[config.mk]
export PLATFORM = asap7
export DESIGN_NAME = chess_cursor_ctrl
export DESIGN_NICKNAME = d
export VERILOG_FILES = /design/src/rtl/chess_cursor_ctrl.sv
export SDC_FILE = /design/constraint.sdc
export NUM_CORES = 1
export LEC_CHECK = 0
export BUFFER_PORTS_ARGS = -buffer_cell BUFx2_ASAP7_75t_R
export CORE_MARGIN = 1.2
export CORE_UTILIZATION = 28
export CORNER = WC
export CTS_BUF_LIST = BUFx8_ASAP7_75t_R
export CTS_CLUSTER_SIZE = 28
export DETAILED_ROUTE_END_ITERATION = 10
export PLACE_DENSITY = 0.56
export SYNTH_ARGS = -nofsm -noshare
export SYNTH_HDL_FRONTEND = slang
export SYNTH_SLANG_ARGS = --single-unit
[constraint.sdc]
# times in ps, capacitances in fF
create_clock -name clk12 -period 430 [get_ports clk12]
set_clock_uncertainty 15 [all_clocks]
set_input_delay 43 -clock clk12 [delete_from_list [all_inputs] [get_ports clk12]]
set_output_delay 43 -clock clk12 [all_outputs]
set_load 1 [all_outputs]
[src/rtl/chess_cursor_ctrl.sv]
// Six-button conditioning (sync, debounce, rise detect), board cursor and select-source/destination FSM.
// Completed moves are held on move_valid until move_ready; input pulses arriving meanwhile are dropped.
module chess_cursor_ctrl #(
  parameter int unsigned DEBOUNCE_CYCLES = 120000,
  parameter int unsigned CNT_W           = 17,
  parameter logic [5:0]  CURSOR_INIT     = 6'b100_100,
  parameter bit          WRAP            = 1'b1
) (
  input  logic       clk12,
  input  logic       reset,
  input  logic       btn_up,
  input  logic       btn_down,
  input  logic       btn_left,
  input  logic       btn_right,
  input  logic       btn_enter,
  input  logic       btn_esc,
  output logic [5:0] cursor,
  output logic       enter_pressed,
  output logic       esc_pressed,
  output logic [5:0] move_src,
  output logic [5:0] move_dst,
  output logic       move_valid,
  input  logic       move_ready
);

  localparam int B_UP    = 0;
  localparam int B_DOWN  = 1;
  localparam int B_LEFT  = 2;
  localparam int B_RIGHT = 3;
  localparam int B_ENTER = 4;
  localparam int B_ESC   = 5;
  localparam logic [CNT_W-1:0] CNT_MAX = CNT_W'(DEBOUNCE_CYCLES - 1);

  typedef enum logic [1:0] {S_IDLE, S_SELECTED, S_PENDING} state_t;

  logic [5:0]       w_raw;
  logic [5:0]       r_sync1, r_sync2, r_stable, r_stable_d, r_pulse;
  logic [CNT_W-1:0] r_cnt [6];

  state_t     r_state, w_state_nxt;
  logic [5:0] r_cursor, w_cursor_nxt;
  logic [5:0] r_src, w_src_nxt;
  logic [5:0] r_dst, w_dst_nxt;
  logic       r_esc, w_esc_nxt;

  assign w_raw = {btn_esc, btn_enter, btn_right, btn_left, btn_down, btn_up};

  // Pulse is registered so every button reaches the FSM with the same fixed latency.
  always_ff @(posedge clk12) begin
    if (reset) begin
      r_sync1    <= '0;
      r_sync2    <= '0;
      r_stable   <= '0;
      r_stable_d <= '0;
      r_pulse    <= '0;
      for (int i = 0; i < 6; i++) r_cnt[i] <= '0;
    end else begin
      r_sync1    <= w_raw;
      r_sync2    <= r_sync1;
      r_stable_d <= r_stable;
      r_pulse    <= r_stable & ~r_stable_d;
      for (int i = 0; i < 6; i++) begin
        if (r_sync2[i] == r_stable[i]) begin
          r_cnt[i] <= '0;
        end else if (r_cnt[i] == CNT_MAX) begin
          r_stable[i] <= ~r_stable[i];
          r_cnt[i]    <= '0;
        end else begin
          r_cnt[i] <= r_cnt[i] + CNT_W'(1);
        end
      end
    end
  end

  function automatic logic [2:0] step3(input logic [2:0] v, input logic inc, input logic dec);
    logic [2:0] r;
    r = v;
    if (inc && !dec)      r = (v == 3'd7 && !WRAP) ? v : v + 3'd1;
    else if (dec && !inc) r = (v == 3'd0 && !WRAP) ? v : v - 3'd1;
    return r;
  endfunction

  always_comb begin
    w_state_nxt  = r_state;
    w_cursor_nxt = r_cursor;
    w_src_nxt    = r_src;
    w_dst_nxt    = r_dst;
    w_esc_nxt    = 1'b0;
    if (r_state != S_PENDING) begin
      w_cursor_nxt = {step3(r_cursor[5:3], r_pulse[B_UP], r_pulse[B_DOWN]),
                      step3(r_cursor[2:0], r_pulse[B_RIGHT], r_pulse[B_LEFT])};
    end
    // Enter latches r_cursor, i.e. the square before any same-cycle move.
    case (r_state)
      S_IDLE: begin
        if (r_pulse[B_ESC]) begin
          w_esc_nxt = 1'b1;
        end else if (r_pulse[B_ENTER]) begin
          w_src_nxt   = r_cursor;
          w_state_nxt = S_SELECTED;
        end
      end
      S_SELECTED: begin
        if (r_pulse[B_ESC]) begin
          w_esc_nxt   = 1'b1;
          w_state_nxt = S_IDLE;
        end else if (r_pulse[B_ENTER]) begin
          if (r_cursor == r_src) begin
            w_state_nxt = S_IDLE;
          end else begin
            w_dst_nxt   = r_cursor;
            w_state_nxt = S_PENDING;
          end
        end
      end
      S_PENDING: begin
        if (move_ready) w_state_nxt = S_IDLE;
      end
      default: w_state_nxt = S_IDLE;
    endcase
  end

  always_ff @(posedge clk12) begin
    if (reset) begin
      r_state  <= S_IDLE;
      r_cursor <= CURSOR_INIT;
      r_src    <= '0;
      r_dst    <= '0;
      r_esc    <= 1'b0;
    end else begin
      r_state  <= w_state_nxt;
      r_cursor <= w_cursor_nxt;
      r_src    <= w_src_nxt;
      r_dst    <= w_dst_nxt;
      r_esc    <= w_esc_nxt;
    end
  end

  assign cursor        = r_cursor;
  assign enter_pressed = (r_state != S_IDLE);
  assign esc_pressed   = r_esc;
  assign move_src      = r_src;
  assign move_dst      = r_dst;
  assign move_valid    = (r_state == S_PENDING);

endmodule
**Yosys cells after proc, flatten, opt, wreduce, memory -nomap -nowiden**

Memories as Yosys holds them, arrays and structs flattened.
Index checks and enable logic that the tools add are counted.

- Flip-flop bits (word level): 51
- RAM bits: 102
- Input port bits: 9
- Output and inout bits: 21
- Logic and storage cells: 205
- Memories: 1

- Add/subtract/negate cells: 10
- Eq/ne operators: 20
- Mux-type cells: 98
- Bitwise operators: 35
- Reduce and logical (&&, ||, !) cells: 25

Memory list:

| memory | words | bits a word | rd ports | clocked after memory_dff | wr ports | line | RTL |
|---|---|---|---|---|---|---|---|
| r_cnt | 6 | 17 | 6 | 0 | 6 | 38 | `logic [CNT_W-1:0] r_cnt [6];` |

Operators with widths:

| kind | number |
|---|---|
| 17-bit 2-to-1 mux | 18 |
| 17-bit by 1-bit adder with 17-bit output, second input constant | 6 |
| 17-bit equality test, second input constant | 6 |
| 1-bit 2-to-1 mux | 69 |
| 1-bit OR | 18 |
| 2-bit AND reduction | 8 |
| 1-bit inverter | 15 |
| 2-bit 2-to-1 mux | 6 |
| 3-bit 2-to-1 mux | 4 |
| 4-bit AND reduction | 2 |
| 3-bit by 1-bit adder with 3-bit output, second input constant | 2 |
| 6-bit AND | 1 |
| 1-bit equality test | 6 |
| 6-bit equality test | 1 |
| 2-bit != test, second input constant | 3 |
| 6-bit inverter | 1 |
| 2-bit case mux with 3 select lines | 1 |
| 2-bit nonzero test | 3 |
| 3-bit by 1-bit subtractor with 3-bit output, second input constant | 2 |
| 1-bit logical AND | 4 |
| 1-bit zero test | 4 |
| 2-bit OR reduction | 2 |
| 3-bit != test, second input constant | 1 |
| 3-bit AND reduction | 1 |
| 4 further kinds | 4 |

**Depth between registers and ports, before layout**

Gate-level depths: netlist of run 1.

- Depth in word-level cells: 7
- Depth in mapped cells: 7
- Gate-level depth less buffers: 5

**Worst setup path after synthesis of run 1**

OpenSTA, ideal clock, no wires.

- Path type: reg2reg
- Start point: memory r_cnt[2][0]
- End point: memory r_cnt[2][16]
- Library setup time: 27.4 ps
- Arrival time: 433.5 ps
- Required time: 387.6 ps
- Setup slack: -45.9 ps
- Stages on the path, launching flop included: 7
- Buffers on the path: 1
- Clock period less this slack: 475.9 ps
- Cells stage by stage: DFFHQNx1 -> OR5x1 -> BUFx3 -> OR5x1 -> OR3x1 -> XOR2x2 -> AND2x4

RTL lines:

| item | line |
|---|---|
| start, declared | 38 |

==> results of run 1 <==
-- final cells by class --
| type | count | area, um^2 |
|---|---|---|
| fillers | 1519 | 219 |
| multi-input cells | 446 | 44.9 |
| flip-flops and latches | 153 | 44.6 |
| repair buffers | 140 | 10.3 |
| well taps | 134 | 3.91 |
| clock buffers | 19 | 3.32 |
| inverters | 54 | 2.36 |
| clock inverters | 11 | 0.729 |
-- per-stage QoR --
step	setup WS (ps)	hold WS (ps)	std cells	area, um^2
floorplan	-45.9	37.6	680	93.9
detailed placement	-18.7	57.0	906	104
global placement	-17.2	56.9	906	104
CTS	-7.69	17.1	950	109
global route	-20.4	16.3	957	110
finish	-5.85	18.7	957	110
-- cell families (layout without fill, tap and decap cells) --
group | after synthesis | count (layout) | synth area share [%]
AOI/OAI and AO/OA | 47 | 47 | 5.45
xor gates and xnor gates | 38 | 38 | 6.54
and+or+nand+nor | 360 | 361 | 35.4
buffers and inverters | 82 | 224 | 4.84
DFF | 153 | 153 | 47.8
-- worst paths after layout --
path / start / end / cells after the start
max: r_cnt[2][0] / r_cnt[2][16] / 5
min reg2reg: r_sync1[5] / r_sync2[5] / 1
min: btn_up / r_sync1[0] / 4
max reg2reg: r_cnt[2][0] / r_cnt[2][16] / 5
-- tightest hold or removal path, stage by stage --
cell                delay, ps
BUFx2_ASAP7_75t_R          23
BUFx2_ASAP7_75t_R          26
BUFx2_ASAP7_75t_R          26
AND2x2_ASAP7_75t_R         27
-- report_power, final --
group          internal (mW)  switching (mW)
Sequential             0.333        0.000852
Clock                  0.123           0.115
Combinational        0.00577         0.00662
-- cell usage after synthesis, drive strengths merged --
master  number  area, um^2
AND2        43        3.88
AND3        88        7.83
AND4         4       0.408
AND5         1       0.117
AO21        13        1.14
AO32         1       0.117
AOI21        7       0.816
BUF         28        2.16
DFFHQN     153        44.6
INV         54        2.36
NAND2       82        7.17
NOR2        15        1.31
NOR3         6       0.962
OA21         1       0.102
OA211        9        1.05
OAI21       16        1.87
OR2         29        2.54
OR3         49        4.29
OR4         29        2.96
OR5         14        1.63
XNOR2       18        2.90
XOR2        20        3.21
-- what timing repair did --
item	CTS	global route
gates resized for setup	0	3
pin swaps	4	12
hold endpoints to repair	6	0
cloned	0	1
hold buffers	12	0
endpoints found under the setup margin	3	24
setup buffers	2	6
-- metal layers --
layer  wire [um]  track usage, %  up-vias
M7             0               0        -
M6             0               0        0
M5            39            1.40        0
M4            64            1.39       21
M3           662            7.70      116
M2           674            9.77     3065
M1             -               -     2541
-- sequential cells by signal, summed over array words and instances, names as in the netlist --
| register | cells |
|---|---|
| r_stable | 6 |
| r_state | 2 |
| r_pulse | 6 |
| move_src | 6 |
| r_sync2 | 6 |
| esc_pressed | 1 |
| r_sync1 | 6 |
| cursor | 6 |
| r_cnt | 102 |
| r_stable_d | 6 |
| move_dst | 6 |
==> results.yml, run 1 <==
timing:
  tightestPinTransition_ps: 164
  fin_setup_tns_ps: -16.0
  max-slew-margin-rel_pct: 48.8
  setup_viol: 4
  period_needed_ps: 436
  fmax_mhz: 2290
  hold_viol_final: 0
  period_share_pct: 101
  rsz0062_at_grt: "yes"
  finalMaxSlewViolations: 0
  fin_ws_ps: -5.85
worst_setup_path:
  timing.critical_path.slowest_stage_cell: "OR5x1_ASAP7_75t_R"
  cp_cell_sequence: "OR5x1 -> OR5x1 -> OR3x1 -> XOR2x2 -> AND2x4"
  worstPathBufferInverterCount: 0
  timing.critical_path.fanout_max: 6
  setup.reg_to_reg.worst_slack_ps: -6
  worst_setup_path_start_kind: "register"
  crit_top_cell: "OR5x1_ASAP7_75t_R"
  timing.critical_path.slowest_cell_delay_ps: 98
  data_required_time_at_the_worst_endpoint_ps: 486
  crit_path_end_kind: "register"
  criticalPathCategory: "register to register"
  worst-endpoint-arrival_ps: 492
  critical-path-top-delay-family: "simple AND/OR/NAND/NOR gates"
pwr:
  power_uw: 586
  ir_worst_vdd_mv: 1.77
  p_per_area_nw_per_um2: 5320
  leak_pwr_nw: 1450
yosys:
  synth_seq_area_share_pct: 47.8
  synth_area_um2: 93.4
  synth_seq_cells: 153
  synth.avg_cell_area_um2: 0.137
  synth-warning-count: 1
  synth_nets: 689
  post_synth_inst_count: 680
  post_synth_num_cell_types: 27
min_path:
  worst_hold_path_type: "input port to register"
global_routing:
  grt_util_all_layers_pct: 4.13
  grt.overflow.total: 0
  grt_start_max_net_pins: 26
  wire_length_of_the_first_global_routing_pass_um: 2370
  vias_in_the_first_global_route: 5386
layout:
  antennaDiodeCount: 0
  layout-area-overhead-vs-synth_pct: 17.9
  layout.nets: 821
  mostFrequentLayoutCells: "DFFHQNx1_ASAP7_75t_R, BUFx2_ASAP7_75t_R, NAND2x1_ASAP7_75t_R, AND3x1_ASAP7_75t_R, INVx1_ASAP7_75t_R"
  finish.utilization_pct: 33.5
  mostFrequentLayoutCell: "DFFHQNx1_ASAP7_75t_R"
  layout-drive-gt1-share_pct: 36.2
clocking:
  clock-root-buffer: "BUFx8_ASAP7_75t_R"
  htree_num_levels: 4
  cts_tree: "built"
  cts_made_buffers: 17
  clock_tree.buffer_depth: 2
  worst_setup_hold_path_clk_slew_ps: 25
  clkLatencyLatePin_ps: 91
  clock_sink_count: 153
route:
  drcViolationCount: 0
  route.detailed.vias_per_inst: 6.00
  wire_per_inst_um: 1.50
  drt_first_pass_iters: 4
  dr_total_vias: 5743
  routed_wirelength_um: 1440
  ant_nets: 0
  drt_iter0_markers: 159
floorplanning:
  fp.dieW_um: 20.7
  chipHeight_um: 20.7
  die_area_um2: 427
  design.core.area_um2: 329
  initial_standard_cell_utilization_of_the_core_pct: 28.4
  placementRows: 67
  top_level_ports: 30
job:
  max_cap_violations: 0
outcome:
  violations_in_the_final_reports: "negative setup slack"
  run_status: "finished with violations"
placement:
  dp_hpwl_um: 1040
  routabilityCongestion: 0.517
  io_buffers: 29
Power figures use the tool's default switching activity.
==> run 2, diff against run 1 <==
--- a/config.mk
+++ b/config.mk
@@ -6,6 +6,7 @@
 export NUM_CORES = 1
 export LEC_CHECK = 0
 export BUFFER_PORTS_ARGS = -buffer_cell BUFx2_ASAP7_75t_R
+export CORE_ASPECT_RATIO = 0.9
 export CORE_MARGIN = 1.2
 export CORE_UTILIZATION = 28
 export CORNER = WC
@@ -13,6 +14,7 @@
 export CTS_CLUSTER_SIZE = 28
 export DETAILED_ROUTE_END_ITERATION = 10
 export PLACE_DENSITY = 0.56
+export RECOVER_POWER = 100
 export SYNTH_ARGS = -nofsm -noshare
 export SYNTH_HDL_FRONTEND = slang
 export SYNTH_SLANG_ARGS = --single-unit
==> run 2 against run 1 <==
Against the previous run:
- the run still ends with negative setup slack unresolved
- final area increased by 1.4%
- critical path depth unchanged
- highest routed layer unchanged
- flip-flop and latch count unchanged
==> results.yml, run 2 (synthesis gave the netlist of run 1 again) <==
outcome:
  run_status: "finished with violations"
  violations_in_the_final_reports: "negative setup slack"
global_routing:
  grt_use_m4_pct: 1.56
  vias_in_the_first_global_route: 5499
  wire_length_of_the_first_global_routing_pass_um: 2460
  grt.overflow.total: 0
  grt_start_max_net_pins: 26
  top_usage_layer: "M2"
  global_route.usage.m3_pct: 7.67
  grt_use_m2_pct: 10.9
  grt_util_all_layers_pct: 4.35
worst_setup_path:
  cp_cell_sequence: "OR5x1 -> OR5x1 -> OR3x1 -> XOR2x2 -> AND2x4"
  rr_startpoint: "r_cnt[2][0]"
  crit_top_cell: "OR5x1_ASAP7_75t_R"
  worst_setup_path_start_kind: "register"
  timing.critical_path.fanout_max: 6
  timing.critical_path.slowest_cell_delay_ps: 98
  timing.critical_path.slowest_stage_cell: "OR5x1_ASAP7_75t_R"
  critical-path-top-delay-family: "simple AND/OR/NAND/NOR gates"
  crit_cells: 5
  crit_path_end_kind: "register"
  worstPathBufferInverterCount: 0
  r2r.worst_path.cells: 5
  data_required_time_at_the_worst_endpoint_ps: 487
  critical_path.startpoint: "r_cnt[2][0]"
  criticalPathCategory: "register to register"
  worst-endpoint-arrival_ps: 491
route:
  routed_wirelength_um: 1490
  wl_m4_um: 69
  drt_iter0_markers: 129
  wirelength_m2_um: 744
  m3_wirelength_um: 651
  dr_total_vias: 5846
  drt_first_pass_iters: 4
  route.detailed.vias_per_inst: 6.12
  ant_nets: 0
  wire_per_inst_um: 1.56
  drcViolationCount: 0
layout:
  regMostFlops: "r_cnt"
  layout-area-overhead-vs-synth_pct: 19.5
  layout.nets: 826
  mostFrequentLayoutCell: "DFFHQNx1_ASAP7_75t_R"
  fillers: 1526
  largest_register_ff_count: 102
  mostFrequentLayoutCells: "DFFHQNx1_ASAP7_75t_R, BUFx2_ASAP7_75t_R, NAND2x1_ASAP7_75t_R, AND3x1_ASAP7_75t_R, INVx1_ASAP7_75t_R"
  layout-drive-gt1-share_pct: 37.1
  antennaDiodeCount: 0
  post-route-cell-area_um2: 112
pwr:
  leak_pwr_nw: 1480
  p_per_area_nw_per_um2: 5510
  ir_worst_vdd_mv: 2.10
min_path:
  timing.hold.worst.start: "btn_left"
  worst_hold_path_type: "input port to register"
  min_path_cells: 4
clocking:
  htree_num_levels: 4
  clkLatencyLatePin_ps: 92
  cts_made_buffers: 17
  clock-root-buffer: "BUFx8_ASAP7_75t_R"
  cts_tree: "built"
  clock_tree.buffer_depth: 2
  clock_sink_count: 153
  worst_setup_hold_path_clk_slew_ps: 27
timing:
  setup_viol: 4
  hold_viol_final: 0
  period_needed_ps: 435
  max-slew-margin-rel_pct: 49.8
  finalHoldWorstSlack_ps: 16.3
  fin_ws_ps: -4.58
  finalMaxSlewViolations: 0
  tightestPinTransition_ps: 161
  period_share_pct: 101
  fmax_mhz: 2300
  rsz0062_at_grt: "yes"
floorplanning:
  chipHeight_um: 19.7
  fp.dieW_um: 21.7
  placementRows: 63
  top_level_ports: 30
  initial_standard_cell_utilization_of_the_core_pct: 28.7
  design.core.area_um2: 326
  die_area_um2: 427
placement:
  routabilityCongestion: 0.528
  dp_hpwl_um: 1060
  placed_cell_area_um2: 104
  dp_worst_setup_slack_ps: -17.0
  io_buffers: 29
job:
  max_cap_violations: 0
-- run 2: changes by cell type in the layout (fill, tap and decap cells not counted), moves of 2 or more --
cell / before / now
INVx5_ASAP7_75t_R: 1 / 6
BUFx6f_ASAP7_75t_R: 0 / 2
BUFx3_ASAP7_75t_R: 6 / 1
INVx1_ASAP7_75t_R: 58 / 54
CKINVDCx5p33_ASAP7_75t_R: 0 / 4
INVx3_ASAP7_75t_R: 5 / 0
BUFx2_ASAP7_75t_R: 134 / 141
-- run 2: per-layer routing --
metal | vias to the layer above | share of wire [%]
M6 | 0 | 0
M5 | 0 | 1.6
M7 | - | 0
M1 | 2556 | -
M2 | 3144 | 50
M4 | 23 | 4.6
M3 | 123 | 44
-- run 2: area by class of cell --
| class | instances | area [um^2] | share of cell area [%] |
|---|---|---|---|
| multi-input combinational | 447 | 44.8 | 40.2 |
| sequential | 153 | 44.6 | 40.0 |
| timing repair buffer | 144 | 10.7 | 9.55 |
| tap | 126 | 3.67 | 3.29 |
| clock buffer | 19 | 3.32 | 2.98 |
| inverter | 54 | 2.36 | 2.12 |
| clock inverter | 13 | 2.16 | 1.93 |
-- run 2: stage by stage --
stage               power (mW)  instances  setup TNS [ps]  util (%)
detailed placement       0.358        899           -67.8      32.0
global route             0.633        956            -190      34.2
floorplan                0.355        680            -645         -
global placement         0.358        899           -23.8      32.0
finish                   0.615        956           -8.34      34.2
CTS                      0.621        946           -6.74      34.0
-- run 2: final timing paths --
check | to | slack [ps]
worst max register to register | r_cnt[2][16] | -5
worst max-delay path | r_cnt[2][16] | -5
worst min-delay path | r_sync1[2] | 16
worst min register to register | r_sync2[1] | 51
-- run 2: worst min-delay path: stages --
cell and delay (ps):
BUFx2_ASAP7_75t_R 23, BUFx2_ASAP7_75t_R 26, BUFx2_ASAP7_75t_R 26, AND2x2_ASAP7_75t_R 27
-- run 2: report_power, final --
| group | internal, mW | switching [mW] | total [mW] |
|---|---|---|---|
| Combinational | 0.00597 | 0.00639 | 0.0134 |
| Sequential | 0.333 | 0.000877 | 0.334 |
| Clock | 0.132 | 0.136 | 0.268 |
| Total | 0.471 | 0.143 | 0.615 |
-- run 2: what timing repair did --
action                                  CTS  global route
hold buffers                             12             0
setup buffers                             3             8
pin swaps                                 6            20
cloned                                    0             2
gates resized for setup                   2             5
endpoints found under the setup margin   13            43
hold endpoints to repair                  6             0
==> run 3, diff against run 2 <==
--- a/config.mk
+++ b/config.mk
@@ -5,7 +5,7 @@
 export SDC_FILE = /design/constraint.sdc
 export NUM_CORES = 1
 export LEC_CHECK = 0
-export BUFFER_PORTS_ARGS = -buffer_cell BUFx2_ASAP7_75t_R
+export BUFFER_PORTS_ARGS = -buffer_cell BUFx4_ASAP7_75t_R
 export CORE_ASPECT_RATIO = 0.9
 export CORE_MARGIN = 1.2
 export CORE_UTILIZATION = 28
==> run 3 against run 2 <==
Against the previous run:
- the run still ends with negative setup slack unresolved
- fmax shrank 2.4%
- register-to-register slack got worse by 11 ps
- sequential power barely moved
- total power down 1.6%
- via count is 0.12% higher
- flip-flop and latch count is the same
==> results.yml, run 3 (synthesis gave the netlist of run 1 again) <==
outcome:
  run_status: "finished with violations"
  violations_in_the_final_reports: "negative setup slack"
worst_setup_path:
  crit_top_cell: "OR5x1_ASAP7_75t_R"
  r2r.worst_path.cells: 6
  crit_path_end_kind: "register"
  criticalPathCategory: "register to register"
  rr_startpoint: "r_cnt[2][4]"
  reg2reg_to: "r_cnt[2][14]"
  worst-endpoint-arrival_ps: 500
  worst_setup_path_start_kind: "register"
  critical-path-top-delay-family: "simple AND/OR/NAND/NOR gates"
  setup.reg_to_reg.worst_slack_ps: -15
  worstPathBufferInverterCount: 1
  timing.critical_path.fanout_max: 6
  timing.critical_path.slowest_stage_cell: "OR5x1_ASAP7_75t_R"
  cp_cell_sequence: "OR5x1 -> OR5x1 -> BUFx3 -> OR2x2 -> NAND2x1 -> AND3x2"
  data_required_time_at_the_worst_endpoint_ps: 485
  timing.critical_path.slowest_cell_delay_ps: 101
pwr:
  p_per_area_nw_per_um2: 5350
  power_uw: 605
  ir_worst_vdd_mv: 2.39
  leak_pwr_nw: 1540
timing:
  hold_viol_final: 0
  period_share_pct: 104
  finalMaxSlewViolations: 0
  fin_ws_ps: -15.2
  fin_setup_tns_ps: -37.3
  setup_viol: 4
  tightestPinTransition_ps: 238
  rsz0062_at_grt: "yes"
  max-slew-margin-rel_pct: 25.6
  finalHoldWorstSlack_ps: 6.91
  fmax_mhz: 2250
  period_needed_ps: 445
route:
  drcViolationCount: 0
  wirelength_m2_um: 727
  wl_m4_um: 75
  routed_wirelength_um: 1480
  wire_per_inst_um: 1.54
  route.detailed.vias_per_inst: 6.08
  ant_nets: 0
  drt_first_pass_iters: 3
  maxUsedRoutingLayer: "M5"
  dr_total_vias: 5853
  drt_iter0_markers: 103
  m3_wirelength_um: 651
placement:
  routabilityCongestion: 0.525
  dp_worst_setup_slack_ps: -13.0
  placed_cell_area_um2: 105
  io_buffers: 29
  dp_hpwl_um: 1040
  placed_cells: 896
global_routing:
  grt_util_all_layers_pct: 4.36
  wire_length_of_the_first_global_routing_pass_um: 2460
  vias_in_the_first_global_route: 5474
  grt_start_max_net_pins: 26
  grt.overflow.total: 0
clocking:
  worst_setup_hold_path_clk_slew_ps: 29
  clkLatencyLatePin_ps: 91
  clock_sink_count: 153
  cts_made_buffers: 17
  clock_tree.buffer_depth: 2
  clock-root-buffer: "BUFx8_ASAP7_75t_R"
  htree_num_levels: 4
  cts_tree: "built"
floorplanning:
  initial_standard_cell_utilization_of_the_core_pct: 28.7
  top_level_ports: 30
  placementRows: 63
  chipHeight_um: 19.7
  die_area_um2: 427
  fp.dieW_um: 21.7
  design.core.area_um2: 326
layout:
  mostFrequentLayoutCell: "DFFHQNx1_ASAP7_75t_R"
  multiInputGateArea_um2: 45.3
  layout-area-overhead-vs-synth_pct: 21.1
  mostFrequentLayoutCells: "DFFHQNx1_ASAP7_75t_R, BUFx2_ASAP7_75t_R, NAND2x1_ASAP7_75t_R, AND3x1_ASAP7_75t_R, INVx1_ASAP7_75t_R"
  layout.nets: 832
  regMostFlops: "r_cnt"
  largest_register_ff_count: 102
  finalNonFillerCells: 962
  fillers: 1491
  antennaDiodeCount: 0
  post-route-cell-area_um2: 113
  finish.utilization_pct: 34.7
  layout.area.seq_um2: 44.6
  layout-drive-gt1-share_pct: 37.8
job:
  max_cap_violations: 0
min_path:
  min_path_cells: 3
  worst_hold_path_type: "input port to register"
  hold-path-endpoint: "r_sync1[4]"
  timing.hold.worst.start: "btn_enter"
==> run 3: worst register-to-register path, stage delays in order (launching register included) <==
cell and delay, ps:
DFFHQNx1_ASAP7_75t_R 81, OR5x1_ASAP7_75t_R 87, OR5x1_ASAP7_75t_R 101, BUFx3_ASAP7_75t_R 42, OR2x2_ASAP7_75t_R 39, NAND2x1_ASAP7_75t_R 17, AND3x2_ASAP7_75t_R 43
==> run 3: final cells by class <==
class	count	area share (%)
sequential	153	39.4
timing repair buffer	149	10.5
multi-input combinational	448	40.1
inverter	54	2.09
clock buffer	17	2.63
clock inverter	15	2.02
tap	126	3.25
==> run 3: timing repair <==
item / 4_1_cts / 5_1_grt
hold endpoints to repair: 6 / 2
setup endpoints to repair: 13 / 45
gates cloned: 1 / 2
setup buffers: 2 / 19
gates resized for setup: 2 / 8
pin swaps: 5 / 31
hold buffers: 8 / 2
==> run 3: how the worst max path moves through the flow <==
| stage | cells after the start | slack (ps) | endpoint | from |
|---|---|---|---|---|
| 2_1_floorplan | 6 | -46 | r_cnt[2][16] | r_cnt[2][0] |
| 3_3_place_gp | 5 | -9 | r_cnt[2][16] | r_cnt[2][4] |
| 3_5_place_dp | 5 | -13 | r_cnt[2][16] | r_cnt[2][4] |
| 4_1_cts | 5 | -15 | r_cnt[2][16] | r_cnt[2][4] |
| 5_1_grt | 5 | -26 | r_cnt[2][16] | r_cnt[2][4] |
| 6_report | 6 | -15 | r_cnt[2][14] | r_cnt[2][4] |
==> run 3: power by group <==
part / switching (mW) / total, mW / internal, mW
sequential: 0.000875 / 0.334 / 0.333
clock: 0.136 / 0.257 / 0.121
combinational: 0.00661 / 0.0140 / 0.00633
==> run 3: routing by layer <==
layer  GRT usage (%)  vias up
M7                 0        -
M6                 0        0
M5              1.27        0
M4              1.49       21
M3              7.85      140
M2              10.8     3124
M1                 -     2568
